## config.mk

```make
export PLATFORM = asap7
export DESIGN_NAME = instruction_fetch_unit
export DESIGN_NICKNAME = d
export VERILOG_FILES = /design/src/rtl/instruction_fetch_unit.sv
export SDC_FILE = /design/constraint.sdc
export NUM_CORES = 1
export LEC_CHECK = 0
export BUFFER_PORTS_ARGS = -buffer_cell BUFx3_ASAP7_75t_R
export CORE_UTILIZATION = 30
export CORNER = TC
export DETAILED_ROUTE_END_ITERATION = 6
export PLACE_DENSITY = 0.53
export SYNTH_ARGS = -nofsm -noshare
export SYNTH_HDL_FRONTEND = slang
export SYNTH_SLANG_ARGS = --single-unit
```

## constraint.sdc

```tcl
# times in ps, capacitances in fF
create_clock -name clk -period 680 [get_ports clk]
set_input_delay 34 -clock clk [delete_from_list [all_inputs] [get_ports clk]]
set_output_delay 34 -clock clk [all_outputs]
set_load 2 [all_outputs]
```

## src/rtl/instruction_fetch_unit.sv

```systemverilog
// ---------------------------------------------------------------------------
// instruction_fetch_unit
//
// Purpose:
//   Owns the fetch PC in front of a combinational program ROM. It converts
//   the byte PC into a ROM word index and registers each fetched instruction
//   into a one-entry valid/ready output stage that feeds decode. It accepts
//   branch/jump redirects from execute and traps illegal fetch addresses in a
//   sticky FAULT state that only reset can leave.
//
// Ports:
//   clk                in   1   clock, all state updates on posedge
//   reset              in   1   asynchronous, active-low reset
//   Redirect_Valid_i   in   1   execute requests a PC change this cycle
//   Redirect_Target_i  in   DW  byte target of the redirect
//   Out_Ready_i        in   1   decode accepts the output register this cycle
//   Rom_Instruction_i  in   DW  combinational ROM data for Rom_Address_o
//   Rom_Address_o      out  DW  ROM word index of the fetch PC
//   Instr_Valid_o      out  1   output register holds a valid instruction
//   Instr_o            out  DW  registered instruction
//   PC_o               out  DW  byte PC of Instr_o
//   PC_Plus4_o         out  DW  PC_o + 4
//   Fault_o            out  1   sticky illegal-fetch flag
//   Fault_Addr_o       out  DW  offending byte address
//   Fetch_Count_o      out  DW  accepted handshakes, wraps
// ---------------------------------------------------------------------------
module instruction_fetch_unit #(
  parameter int                    DATA_WIDTH   = 32,
  parameter int                    MEMORY_DEPTH = 64,
  parameter logic [DATA_WIDTH-1:0] TEXT_BASE    = 32'h0040_0000
) (
  input  logic                  clk,
  input  logic                  reset,
  input  logic                  Redirect_Valid_i,
  input  logic [DATA_WIDTH-1:0] Redirect_Target_i,
  input  logic                  Out_Ready_i,
  input  logic [DATA_WIDTH-1:0] Rom_Instruction_i,
  output logic [DATA_WIDTH-1:0] Rom_Address_o,
  output logic                  Instr_Valid_o,
  output logic [DATA_WIDTH-1:0] Instr_o,
  output logic [DATA_WIDTH-1:0] PC_o,
  output logic [DATA_WIDTH-1:0] PC_Plus4_o,
  output logic                  Fault_o,
  output logic [DATA_WIDTH-1:0] Fault_Addr_o,
  output logic [DATA_WIDTH-1:0] Fetch_Count_o
);

  localparam logic [1:0] S_IDLE  = 2'd0;
  localparam logic [1:0] S_RUN   = 2'd1;
  localparam logic [1:0] S_FAULT = 2'd2;

  // Upper bound is computed one bit wider so a text segment ending at the
  // top of the address space does not wrap to zero.
  localparam logic [DATA_WIDTH:0] LP_SPAN  = (DATA_WIDTH+1)'(MEMORY_DEPTH) << 2;
  localparam logic [DATA_WIDTH:0] LP_LIMIT = {1'b0, TEXT_BASE} + LP_SPAN;

  logic [1:0]            r_state;
  logic [DATA_WIDTH-1:0] r_fetch_pc;
  logic                  r_valid;
  logic [DATA_WIDTH-1:0] r_instr;
  logic [DATA_WIDTH-1:0] r_pc;
  logic [DATA_WIDTH-1:0] r_fault_addr;
  logic [DATA_WIDTH-1:0] r_count;

  logic                  w_load;
  logic                  w_pc_legal;
  logic                  w_target_legal;
  logic [DATA_WIDTH-1:0] w_rom_offset;

  function automatic logic f_legal(input logic [DATA_WIDTH-1:0] addr);
    return (addr[1:0] == 2'b00) && (addr >= TEXT_BASE) && ({1'b0, addr} < LP_LIMIT);
  endfunction

  // The output register may be (re)loaded when empty or being consumed.
  assign w_load         = !r_valid || Out_Ready_i;
  assign w_pc_legal     = f_legal(r_fetch_pc);
  assign w_target_legal = f_legal(Redirect_Target_i);
  assign w_rom_offset   = r_fetch_pc - TEXT_BASE;

  always_ff @(posedge clk or negedge reset) begin
    if (!reset) begin
      r_state      <= S_IDLE;
      r_fetch_pc   <= TEXT_BASE;
      r_valid      <= 1'b0;
      r_instr      <= '0;
      r_pc         <= '0;
      r_fault_addr <= '0;
      r_count      <= '0;
    end else begin
      case (r_state)
        S_IDLE: begin
          r_state <= S_RUN;
        end

        S_RUN: begin
          // Decode took the current entry, even if a redirect then flushes
          // whatever would have followed it.
          if (r_valid && Out_Ready_i) begin
            r_count <= r_count + DATA_WIDTH'(1);
          end

          if (Redirect_Valid_i) begin
            r_valid <= 1'b0;
            if (w_target_legal) begin
              r_fetch_pc <= Redirect_Target_i;
            end else begin
              r_state      <= S_FAULT;
              r_fault_addr <= Redirect_Target_i;
            end
          end else if (w_load && !w_pc_legal) begin
            // Only fault when the bad PC would actually be loaded, so a
            // stalled last instruction is not dropped early.
            r_state      <= S_FAULT;
            r_fault_addr <= r_fetch_pc;
            r_valid      <= 1'b0;
          end else if (w_load) begin
            r_instr    <= Rom_Instruction_i;
            r_pc       <= r_fetch_pc;
            r_valid    <= 1'b1;
            r_fetch_pc <= r_fetch_pc + DATA_WIDTH'(4);
          end
        end

        S_FAULT: begin
          r_valid <= 1'b0;
        end

        default: begin
          r_state <= S_IDLE;
        end
      endcase
    end
  end

  assign Rom_Address_o = {2'b00, w_rom_offset[DATA_WIDTH-1:2]};
  assign Instr_Valid_o = r_valid;
  assign Instr_o       = r_instr;
  assign PC_o          = r_pc;
  assign PC_Plus4_o    = r_pc + DATA_WIDTH'(4);
  assign Fault_o       = (r_state == S_FAULT);
  assign Fault_Addr_o  = r_fault_addr;
  assign Fetch_Count_o = r_count;

endmodule

```

# Word-level counts from Yosys, hierarchy flattened
# Index checks and enable logic that the tools add are counted.
# totals
regBits	163
inputBits	68
out_inout_bits	194
word_cells	62
# op_classes
addsub	4
n_lt_le_gt_ge	4
eq_ne	8
muxes	15
n_bitwise	3
reduce_logical	21
# ops
operator	count
$mux W32	7
$add A32 B3 Y32 const B	2
$ge A32 B23 Y1 const B	2
$lt A32 B23 Y1 const B	2
$add A32 B1 Y32 const B	1
$sub A32 B23 Y32 const B	1
$reduce_and A4 Y1	2
$logic_and A1 B1 Y1	6
$logic_not A2 Y1	3
$mux W2	3
$ne A3 B3 Y1 const B	2
$pmux W2 S3	1
$reduce_and A3 Y1	2
$reduce_bool A2 Y1	3
$ne A2 B2 Y1 const B	2
$ne A4 B4 Y1 const B	1
$reduce_and A2 Y1	2
$mux W1	3
$not A1 Y1	3
$eq A2 B1 Y1 const B	1
$eq A2 B2 Y1 const B	1
$logic_not A1 Y1	2
$ne A2 B1 Y1 const B	1
$pmux W1 S2	1
$logic_or A1 B1 Y1	1

# Longest topological paths before layout
# Gate-level depths: netlist (run 1).
# logic_depth
word_depth	8
ltp_mapped	8
ltp_nobuf	5

# Worst setup path before layout (run 1)
# Ideal clock, no wire load.
# synth_path
path_type	register to output
start	register r_pc[2], in the netlist PC_o[2]
end	output port PC_Plus4_o[29]
arrival_ps	316.1
required_time_ps	646.0
path_slack_ps	329.9
path_stages_with_launch	6
path_buffers	0
path_cell_list	DFFASRHQNx1 > OR5x1 > OR4x1 > OR3x1 > OR5x1 > XNOR2x2
# synth_via
elab_chain_cells	1
# synth_rtl
item	line_no	source
from (decl)	61	logic [DATA_WIDTH-1:0] r_pc;
from (signal assigned)	118	r_pc <= r_fetch_pc;
$add A32 B3 Y32	139	assign PC_Plus4_o = r_pc + DATA_WIDTH'(4);
to (decl)	42	output logic [DATA_WIDTH-1:0] PC_Plus4_o,
# Every way passes these cells.

# Worst setup path after layout (run 1)
# Same ends and word-level chain as after synthesis.

==> results of run 1 <==
## state kept, by name, summed over array words and instances, names as in the netlist
register and count:
Fetch_Count_o 32, Instr_Valid_o 1, Fault_Addr_o 32, r_state 2
Instr_o 32, PC_o 32, r_fetch_pc 32
## area by class of cell
class	count	area (sq um)	area share, %
inverters	156	6.84	3.94
multi-input cells	486	53.8	31.1
clock inverters	9	0.816	0.471
clock buffers	23	4.33	2.50
repair buffers	409	34.1	19.7
flip-flops and latches	163	61.8	35.6
tie cells	165	7.22	4.16
well taps	152	4.43	2.56
## Yosys cell counts
master	count
NOR3x1	4
BUFx6f	1
INVx2	1
AND2x2	28
OAI21x1	11
XNOR2x2	48
AND5x1	3
OA21x2	41
BUFx3	2
OR2x2	12
TIELOx1	1
OA211x2	1
XOR2x2	2
INVx1	155
AO31x2	20
NAND3x1	3
TIEHIx1	1
AOI22x1	5
XNOR2x1	6
OR5x1	15
NOR2x1	93
AND4x1	19
AO221x1	10
OR4x1	29
BUFx2	71
AO21x1	53
AO32x1	1
AO22x1	5
AND3x1	5
OAI22x1	1
NAND2x1	24
AOI21x1	13
OR3x1	34
DFFASRHQNx1	163
## metrics by stage
stage	cell area, sq um	total power, uW	setup WS [ps]	util (%)
after floorplan	135	458	330	-
after detailed placement	158	538	228	37.3
final	173	789	211	41.0
after global placement	158	537	236	37.3
after CTS	173	799	207	40.8
after global routing	173	819	192	41.0
## cell families after synthesis
group | after synthesis | share of synthesized area [%]
other | 2 | 0.0683
XOR/XNOR | 56 | 7.08
flip-flops | 163 | 48.3
AND/OR/NAND/NOR | 269 | 19.7
AO/OA/AOI/OAI | 161 | 15.2
buffers and inverters | 230 | 9.63
## per-layer routing
layer | vias up | wire (microns) | part of all wire, %
M1 | 3693 | - | -
M2 | 5319 | 1370 | 41
M3 | 514 | 1530 | 46
M4 | 119 | 316 | 9.5
M5 | 0 | 118 | 3.5
M6 | 0 | 0 | 0
M7 | - | 0 | 0
## how the worst max path moves through the flow
stage	end	cells past startpoint	slack, ps	from
finish	PC_Plus4_o[29]	6	211	PC_o[2]
global route	PC_Plus4_o[29]	6	192	PC_o[2]
CTS	PC_Plus4_o[29]	6	207	PC_o[2]
detailed placement	Fault_Addr_o[9]	7	228	r_fetch_pc[29]
global placement	Fault_Addr_o[25]	7	236	r_fetch_pc[29]
floorplan	PC_Plus4_o[29]	5	330	PC_o[2]
## power groups by stage
stage | Clock (uW) | Sequential (uW) | Combinational [uW]
2_1_floorplan | 0 | 308 | 150
4_1_cts | 256 | 305 | 238
3_3_place_gp | 0 | 311 | 227
6_report | 250 | 305 | 234
5_1_grt | 264 | 306 | 248
3_5_place_dp | 0 | 311 | 227
## worst max-delay path, cell delays in order (launching register included)
cell and delay [ps]:
DFFASRHQNx1 75, OR5x1 64, OR4x1 51, OR3x1 52, OR5x1 54, XNOR2x2 30
BUFx3 18
==> summary.md, run 1 <==
| Metric | Value |
|---|---|
| Status | `finished clean` |
| Leak Pwr | `0.153 uW` |
| RSZ-0062 raised after global routing | `no` |
| WS Path Type | `reg -> out` |
| M4 usage | `3.14%` |
| Clock power share | `31.7%` |
| Register-to-Register Path Depth | `7` |
| Largest net degree at the start of global routing | `100` |
| Top cell type's share of synthesized area | `48.3%` |
| Combinational power share | `29.7%` |
| Worst hold margin | `5.75 ps` |
| Hold Path Origin | `Redirect_Target_i[2]` |
| Gr busiest metal | `M2` |
| Initial Util | `30.3%` |
| Slew headroom | `43.6%` |
| Number of synthesized register bits | `163` |
| DR vias | `9645` |
| Setup bufs post-CTS | `0` |
| CP required | `646 ps` |
| Area growth, synth to finish | `35.4%` |
| DRC viols | `0` |
| Placed cells | `1391` |
| Final period util | `68.9%` |
| Core area | `423 sq um` |
| Gp weighted congestion | `0.552` |
| H-Tree Depth | `4` |
| Finished Layout Cells | `1563` |
| Total clock sinks | `163` |
| Most common cell after layout, fill and taps aside | `BUFx3` |
| Port Buf Inserts | `259` |
| Min Tclk post-route | `469 ps` |
| Reg power frac | `38.7%` |
| Nets@finish | `1466` |
| Hold-fix buffers, CTS | `130` |
| # IOs | `262` |
| Share of cells above drive strength 1 | `42.1%` |
| Top cells by area, synth | `DFFASRHQNx1 (48%), NOR2x1 (6.4%), XNOR2x2 (6.0%), INVx1 (5.3%), BUFx2 (4.0%)` |
| Worst skew pair latency | `88 ps` |
| DR pass1 iterations | `4` |
| Vias in the first global route | `8962` |
| CTS tree | `built` |
| Final Hold Vio Count | `0` |
| Max-slew violations | `0` |
| Hold Path Class | `in -> reg` |
| Post-DRT Antenna Nets | `0` |
| Max VDD drop | `1.65 mV` |
| Critical path arrival | `435 ps` |
| Final setup fails | `0` |
| Average wire per standard cell | `2.13 microns` |
| Hold Crit Depth | `5` |
| Root Driver | `BUFx4` |
| NetSw | `251 uW` |
| Antenna Cells | `0` |
| Max-Cap Viols | `0` |
| Row count | `76` |
| Post-synthesis cell type count | `34` |
| Filler cell count in the final layout | `2109` |
| Leading area contributor after synthesis | `DFFASRHQNx1` |
| Die W | `22.7 microns` |
| Clk buf depth | `2` |
| Global-route M3 utilization | `14.7%` |
| Synth warn | `1` |
| Critical path startpoint category | `flop` |
| Sw frac | `31.8%` |
| Tot GR Track Use | `7.83%` |
| Int Power | `538 uW` |
| Sequential-to-total area share from yosys stat | `48.3%` |
| Global-route wire length before repair | `5000 microns` |
| Clock Skew | `6.76 ps` |
| DR vias/cell | `6.17` |
| Post-Syn Instances | `881` |
| Mean Syn Cell Area | `0.145 sq um` |
| Grt total ovfl | `0` |
| WHS Endpoint | `r_fetch_pc[2]` |
| Reg2Reg Setup Slack | `217 ps` |
| Height of the die | `22.7 microns` |
| Cell Pwr Density | `4550 nW/um^2` |
| CP Capture Type | `primary output` |
| Critical path fanouts, max | `7` |
| RR Endpoint | `Fault_Addr_o[30]` |
| Die area | `513 sq um` |
| Fmax | `2130 MHz` |
| M2 global-route usage | `18.5%` |
| Reg2Reg Launch Point | `r_fetch_pc[29]` |
| DR iter-0 viols | `214` |
| Clk pin slew, worst setup/hold paths | `17 ps` |
| Synthesized area | `128 sq um` |
| Routed WL | `3340 microns` |
| Setup TNS | `0 ps` |
| CTS buffer count | `17` |
| Dpl hpwl | `2470 microns` |
| Most frequent cells in the layout | `BUFx3 (265), DFFASRHQNx1 (163), TIEHIx1 (163)` |
| Least-Margin Pin Slew | `180 ps` |
No activity file was read; power rests on OpenSTA's default activity.
==> inputs of run 2 (changes only) <==
--- a/config.mk
+++ b/config.mk
@@ -9,7 +9,7 @@
 export CORE_UTILIZATION = 30
 export CORNER = TC
 export DETAILED_ROUTE_END_ITERATION = 6
-export PLACE_DENSITY = 0.53
+export PLACE_DENSITY = 0.54
 export SYNTH_ARGS = -nofsm -noshare
 export SYNTH_HDL_FRONTEND = slang
 export SYNTH_SLANG_ARGS = --single-unit
==> constraint.sdc (replaced) <==
# times in ps, capacitances in fF
create_clock -name clk -period 430 [get_ports clk]
set_input_delay 21.5 -clock clk [delete_from_list [all_inputs] [get_ports clk]]
set_output_delay 21.5 -clock clk [all_outputs]
set_load 2 [all_outputs]
==> run 2 against run 1 <==
- register-to-register slack lost 150 ps
- sequential share of layout area decreased by 1.3 points
- setup slack got worse by 200 ps
- clock power rose by 64%
- die area unchanged
- sequential cell count unchanged
- largest power group unchanged
- sequential power increased by 58%
- critical path depth is the same
- cell count is 4.9% higher
==> summary.md, run 2 (synthesis results as in run 1) <==
| Metric | Value |
|---|---|
| CP Capture Type | `primary output` |
| Crit path largest cell delay | `64 ps (-11 ps)` |
| WHS Endpoint | `r_fetch_pc[8]` |
| Vias in the first global route | `9352 (+4.4%)` |
| Initial Util | `30.3% (unchanged)` |
| Placed cells | `1402 (+0.79%)` |
| Average wire per standard cell | `2.08 microns (-2.3%)` |
| Die area | `513 sq um (unchanged)` |
| Share of cells above drive strength 1 | `45.2% (+3.1 points)` |
| M4 wire length | `356 microns (+13%)` |
| DR pass1 iterations | `4 (unchanged)` |
| Core area | `423 sq um (unchanged)` |
| Reg2Reg Launch Point | `Fetch_Count_o[2]` |
| Clk buf depth | `2 (unchanged)` |
| Global-route wire length before repair | `5160 microns (+3.3%)` |
| CTS tree | `built` |
| Hold Path Class | `in -> reg` |
| Root Driver | `BUFx4` |
| Final setup fails | `0 (unchanged)` |
| Clk pin slew, worst setup/hold paths | `17 ps (about the same)` |
| Routed WL | `3420 microns (+2.5%)` |
| Max VDD drop | `2.48 mV (+50%)` |
| Antenna Cells | `0 (unchanged)` |
| Hold Path Origin | `Redirect_Target_i[8]` |
| Min Tclk post-route | `416 ps` |
| Fin util | `42.5% (+1.5 points)` |
| DRC viols | `0 (unchanged)` |
| M3 wire len | `1590 microns (+3.6%)` |
| Gp weighted congestion | `0.542 (-1.8%)` |
| # IOs | `262 (unchanged)` |
| Nets@finish | `1543 (+5.3%)` |
| Worst skew pair latency | `87 ps (about the same)` |
| WS Path Type | `reg -> out` |
| Cell Pwr Density | `7060 nW/um^2 (+55%)` |
| Max-Cap Viols | `0 (unchanged)` |
| Fmax | `2400 MHz` |
| Multi-input logic area | `53.9 sq um (about the same)` |
| Dpl hpwl | `2500 microns (+1.2%)` |
| Placement Setup Slack | `64.6 ps (-164 ps)` |
| CP required | `409 ps (-238 ps)` |
| Total clock sinks | `163 (unchanged)` |
| Fin area | `180 sq um (+3.7%)` |
| Height of the die | `22.7 microns (unchanged)` |
| Final period util | `96.7%` |
| H-Tree Depth | `4 (unchanged)` |
| Register-to-Register Path Depth | `5 (-2)` |
| Grt total ovfl | `0 (unchanged)` |
| Setup slack after layout | `14.0 ps (-197 ps)` |
| M2 wire length | `1340 microns (-2.0%)` |
| DR vias/cell | `6.22 (+0.80%)` |
| DR iter-0 viols | `207 (-3.3%)` |
| Critical path fanouts, max | `7 (unchanged)` |
| Tot GR Track Use | `8.06% (+0.23 points)` |
| Finished Layout Cells | `1640 (+4.9%)` |
| Area growth, synth to finish | `40.4%` |
| Filler cell count in the final layout | `2127 (+0.85%)` |
| Leak Pwr | `0.162 uW (+6.0%)` |
| Clock Skew | `5.77 ps (-0.999 ps)` |
| RR Endpoint | `Fetch_Count_o[21]` |
| Slew headroom | `31.6% (-12 points)` |
| Most frequent cells in the layout | `BUFx3 (293), BUFx2 (188), DFFASRHQNx1 (163), TIEHIx1 (163), INVx1 (155)` |
| Critical path arrival | `394 ps (-40 ps)` |
| Max-slew violations | `0 (unchanged)` |
| Hold Crit Depth | `5 (unchanged)` |
| Most common cell after layout, fill and taps aside | `BUFx3` |
| CP Cell Sequence | `OR5x1 > OR4x1 > OR3x2 > OR5x1 > XNOR2x2 > BUFx6f` |
| Status | `finished clean` |
| CTS buffer count | `17 (unchanged)` |
| Reg2Reg Setup Slack | `68 ps (-148 ps)` |
| Max Used Layer | `M5` |
| DR vias | `10201 (+5.8%)` |
| Post-DRT Antenna Nets | `0 (unchanged)` |
| Die W | `22.7 microns (unchanged)` |
| Final Hold Vio Count | `0 (unchanged)` |
| RSZ-0062 raised after global routing | `yes` |
| FF/Latch Area | `61.8 sq um (unchanged)` |
| Least-Margin Pin Slew | `219 ps (+38.4 ps)` |
| Critical path startpoint category | `flop` |
| WP buf/inv | `1 (unchanged)` |
| Row count | `76 (unchanged)` |
| Most frequent CP cell | `OR5x1` |
| Setup TNS | `0 ps (unchanged)` |
| CP max stage cell | `DFFASRHQNx1` |
| CP delay by family, top | `simple AND/OR/NAND/NOR gates` |
| Port Buf Inserts | `259 (unchanged)` |
| Largest net degree at the start of global routing | `80 (-20%)` |
| Placed inst area | `159 sq um (+0.57%)` |
## run 2: cell count changes in the layout (fill, tap and decap cells not counted), sizes merged
cell,change
BUF,+78
CKINVDC,+1
INV,-2
## run 2: timing repair
action / 4_1_cts / 5_1_grt
pin swaps: 1 / 6
gates cloned: 0 / 0
endpoints found under the setup margin: 10 / 2
hold buffers: 185 / 3
setup buffers: 10 / 8
endpoints found under the hold margin: 150 / 9
## run 2: stage by stage
step	hold slack (ps)	total power (uW)
2_1_floorplan	-5.17	724
3_3_place_gp	44.9	851
5_1_grt	1.41	1320
6_report	5.85	1270
3_5_place_dp	45.0	852
4_1_cts	0.222	1290
## run 2: worst min-delay path, stage by stage
cell and delay (ps):
BUFx2 15, BUFx3 18, NAND2x1 13, AO221x1 27, AOI22x1 10
## run 2: layer usage
metal	global-route usage (%)	vias to the layer above
M2	18.2	5634
M6	0	0
M1	-	3850
M4	3.22	132
M3	15.7	585
M5	2.51	0
M7	0	-
## run 2: final cells by class
cell class	instances	area share, %
inverters	156	3.80
clock inverters	8	0.519
tie cells	165	4.01
well taps	152	2.46
clock buffers	24	2.58
repair buffers	486	22.3
flip-flops and latches	163	34.4
multi-input cells	486	29.9
## run 2: worst max-delay path by stage
stage                     cells after the start                end  slack (ps)              from
final                                         6     PC_Plus4_o[29]          14           PC_o[4]
after global routing                          6     PC_Plus4_o[29]          -1           PC_o[4]
after CTS                                     6     PC_Plus4_o[29]        0.02           PC_o[9]
after detailed placement                      5  Fetch_Count_o[21]          65  Fetch_Count_o[2]
after global placement                        5  Fetch_Count_o[21]          65  Fetch_Count_o[2]
after floorplan                               7  Fetch_Count_o[21]          84  Fetch_Count_o[2]
## run 2: report_power, final
part | total, uW | leakage (uW) | switching, uW | internal (uW)
Sequential | 481 | 0.0314 | 28.8 | 452
Combinational | 380 | 0.123 | 189 | 191
Clock | 409 | 0.00773 | 179 | 230
==> inputs of run 3 (changes only) <==
==> constraint.sdc (replaced) <==
# times in ps, capacitances in fF
create_clock -name clk -period 430 [get_ports clk]
set_input_delay 43 -clock clk [delete_from_list [all_inputs] [get_ports clk]]
set_output_delay 43 -clock clk [all_outputs]
set_load 2 [all_outputs]
==> run 3 against run 2 <==
- the run now ends with negative setup slack unresolved
- setup slack worse by 16 ps
- clock power down 3%
- clock-buffer cell count down 5
- fmax down 3.7%
- highest routed layer unchanged
- largest power group unchanged
- non-clock buffer count down 95
- cell area down 3.2%
- largest cell class unchanged
- sequential cell count unchanged
- clock skew down 0.33 ps
- utilization down 1.4 points
==> summary.md, run 3 (synthesis results as in run 1) <==
| Metric | Value |
|---|---|
| Root Driver | `BUFx4` |
| Core area | `423 sq um (unchanged)` |
| Total clock sinks | `163 (unchanged)` |
| Clk buf depth | `2 (unchanged)` |
| WS Path Type | `reg -> out` |
| Height of the die | `22.7 microns (unchanged)` |
| Worst skew pair latency | `88 ps (about the same)` |
| Area growth, synth to finish | `35.9%` |
| Gp weighted congestion | `0.545 (+0.50%)` |
| Port Buf Inserts | `259 (unchanged)` |
| Most frequent CP cell | `OR4x1` |
| Initial Util | `30.3% (unchanged)` |
| Global-route wire length before repair | `5060 microns (-2.0%)` |
| Slew headroom | `33.8% (+2.2 points)` |
| Status | `complete, but fails checks` |
| DR vias/cell | `6.37 (+2.4%)` |
| WP buf/inv | `2 (+1)` |
| Leak Pwr | `0.155 uW (-4.1%)` |
| Critical path fanouts, max | `5 (-2)` |
| Max-slew violations | `0 (unchanged)` |
| M3 wire len | `1570 microns (-0.82%)` |
| Setup TNS | `-4.87 ps (-4.87 ps)` |
| Post-DRT Antenna Nets | `0 (unchanged)` |
| CTS buffer count | `17 (unchanged)` |
| M4 wire length | `323 microns (-9.3%)` |
| Most common cell after layout, fill and taps aside | `BUFx3` |
| Nets@finish | `1449 (-6.1%)` |
| CP Capture Type | `primary output` |
| Most frequent cells in the layout | `BUFx3 (285), DFFASRHQNx1 (163), TIEHIx1 (163)` |
| Tot GR Track Use | `7.89% (-0.17 points)` |
| Final period util | `101% (+3.8 points)` |
| Placement Setup Slack | `49.9 ps (-14.6 ps)` |
| Fin area | `174 sq um (-3.2%)` |
| Final setup fails | `3 (+3)` |
| DR iter-0 viols | `205 (-0.97%)` |
| Critical path startpoint category | `flop` |
| Least-Margin Pin Slew | `212 ps (-6.93 ps)` |
| Clock Skew | `5.44 ps (-0.331 ps)` |
| Placed inst area | `159 sq um (+0.18%)` |
| CP Cell Sequence | `OR5x1 > OR4x1 > BUFx3 > OR2x6 > OR4x1 > XNOR2x2 > BUFx6f` |
| Final Hold Vio Count | `0 (unchanged)` |
| Antenna Cells | `0 (unchanged)` |
| CP max stage cell | `DFFASRHQNx1` |
| Die W | `22.7 microns (unchanged)` |
| Cell Pwr Density | `7170 nW/um^2 (+1.5%)` |
| Row count | `76 (unchanged)` |
| Setup slack after layout | `-2.16 ps (-16.2 ps)` |
| Die area | `513 sq um (unchanged)` |
| CP required | `387 ps (-21 ps)` |
| M2 wire length | `1360 microns (+1.3%)` |
| CTS tree | `built` |
| Fmax | `2310 MHz (-3.7%)` |
| Clk pin slew, worst setup/hold paths | `18 ps (about the same)` |
| Crit path largest cell delay | `62 ps (-3 ps)` |
| Min Tclk post-route | `432 ps (+16.2 ps)` |
| CP delay by family, top | `simple AND/OR/NAND/NOR gates` |
| Hold Path Class | `in -> reg` |
| Failing checks | `negative setup slack` |
| Filler cell count in the final layout | `2139 (+0.56%)` |
| # IOs | `262 (unchanged)` |
| Max VDD drop | `2.08 mV (-16%)` |
| H-Tree Depth | `4 (unchanged)` |
| Worst hold margin | `4.32 ps (-1.53 ps)` |
| Largest net degree at the start of global routing | `60 (-25%)` |
| Average wire per standard cell | `2.18 microns (+4.7%)` |
| Max-Cap Viols | `0 (unchanged)` |
| Vias in the first global route | `9098 (-2.7%)` |
| Dpl hpwl | `2510 microns (+0.58%)` |
| Grt total ovfl | `0 (unchanged)` |
| DR vias | `9847 (-3.5%)` |
| Routed WL | `3370 microns (-1.3%)` |
| Critical path arrival | `389 ps (-5 ps)` |
| DRC viols | `0 (unchanged)` |
| DR pass1 iterations | `4 (unchanged)` |
| RSZ-0062 raised after global routing | `yes` |
| Share of cells above drive strength 1 | `41.5% (-3.7 points)` |
run 3: power breakdown:
| group | leakage, uW | internal [uW] | switching (uW) | total (uW) |
|---|---|---|---|---|
| registers | 0.0314 | 452 | 29.3 | 481 |
| clock network | 0.00736 | 200 | 198 | 398 |
| logic | 0.117 | 183 | 186 | 369 |
| total | 0.155 | 835 | 413 | 1250 |
run 3: final cells by class:
type,instances,area [sq um],area share [%]
inverter,156,6.84,3.93
tie,165,7.22,4.15
sequential,163,61.8,35.5
clock buffer,19,3.75,2.15
timing repair buffer,391,33.7,19.4
multi-input combinational,487,54.0,31.0
clock inverter,13,2.26,1.30
tap,152,4.43,2.55
run 3: metal layers:
metal  GRT usage (%)  vias to the layer above  share of wire, %
M1                 -                     3660                 -
M2              18.4                     5483                40
M3              15.1                      575                47
M4              3.08                      129               9.6
M5              2.30                        0               3.5
M6                 0                        0                 0
M7                 0                        -                 0
run 3: worst paths after layout:
path,startpoint,endpoint,slack (ps),cells after the start
hold reg to reg,Fault_Addr_o[7],Fault_Addr_o[7],57,1
min in group asynchronous,reset,Fault_Addr_o[7],6,3
hold / removal,Redirect_Target_i[17],r_fetch_pc[17],4,4
setup / recovery,PC_o[2],PC_Plus4_o[22],-2,7
setup reg to reg,Fetch_Count_o[2],Fetch_Count_o[21],64,5
max in group asynchronous,reset,Instr_o[12],311,4
run 3: what timing repair did:
item,4_1_cts,5_1_grt
pin swaps,4,10
setup buffers,13,4
hold buffers,84,8
setup endpoints to repair,15,15
gates cloned,0,1
resized for setup,1,10
endpoints found under the hold margin,118,8
run 3: metrics by stage:
stage / util (%) / total power [uW] / std cells
after detailed placement: 37.6 / 851 / 1404
after global placement: 37.6 / 850 / 1404
final: 41.1 / 1250 / 1546
after CTS: 40.7 / 1260 / 1533
after floorplan: - / 724 / 1044
after global routing: 41.1 / 1290 / 1546
run 3: worst register-to-register path: cells and delay by family (launching register included):
kind                      cells  stage delay [ps]
DFF                           1               73
xor gates and xnor gates      1               14
and+or+nand+nor               4              259
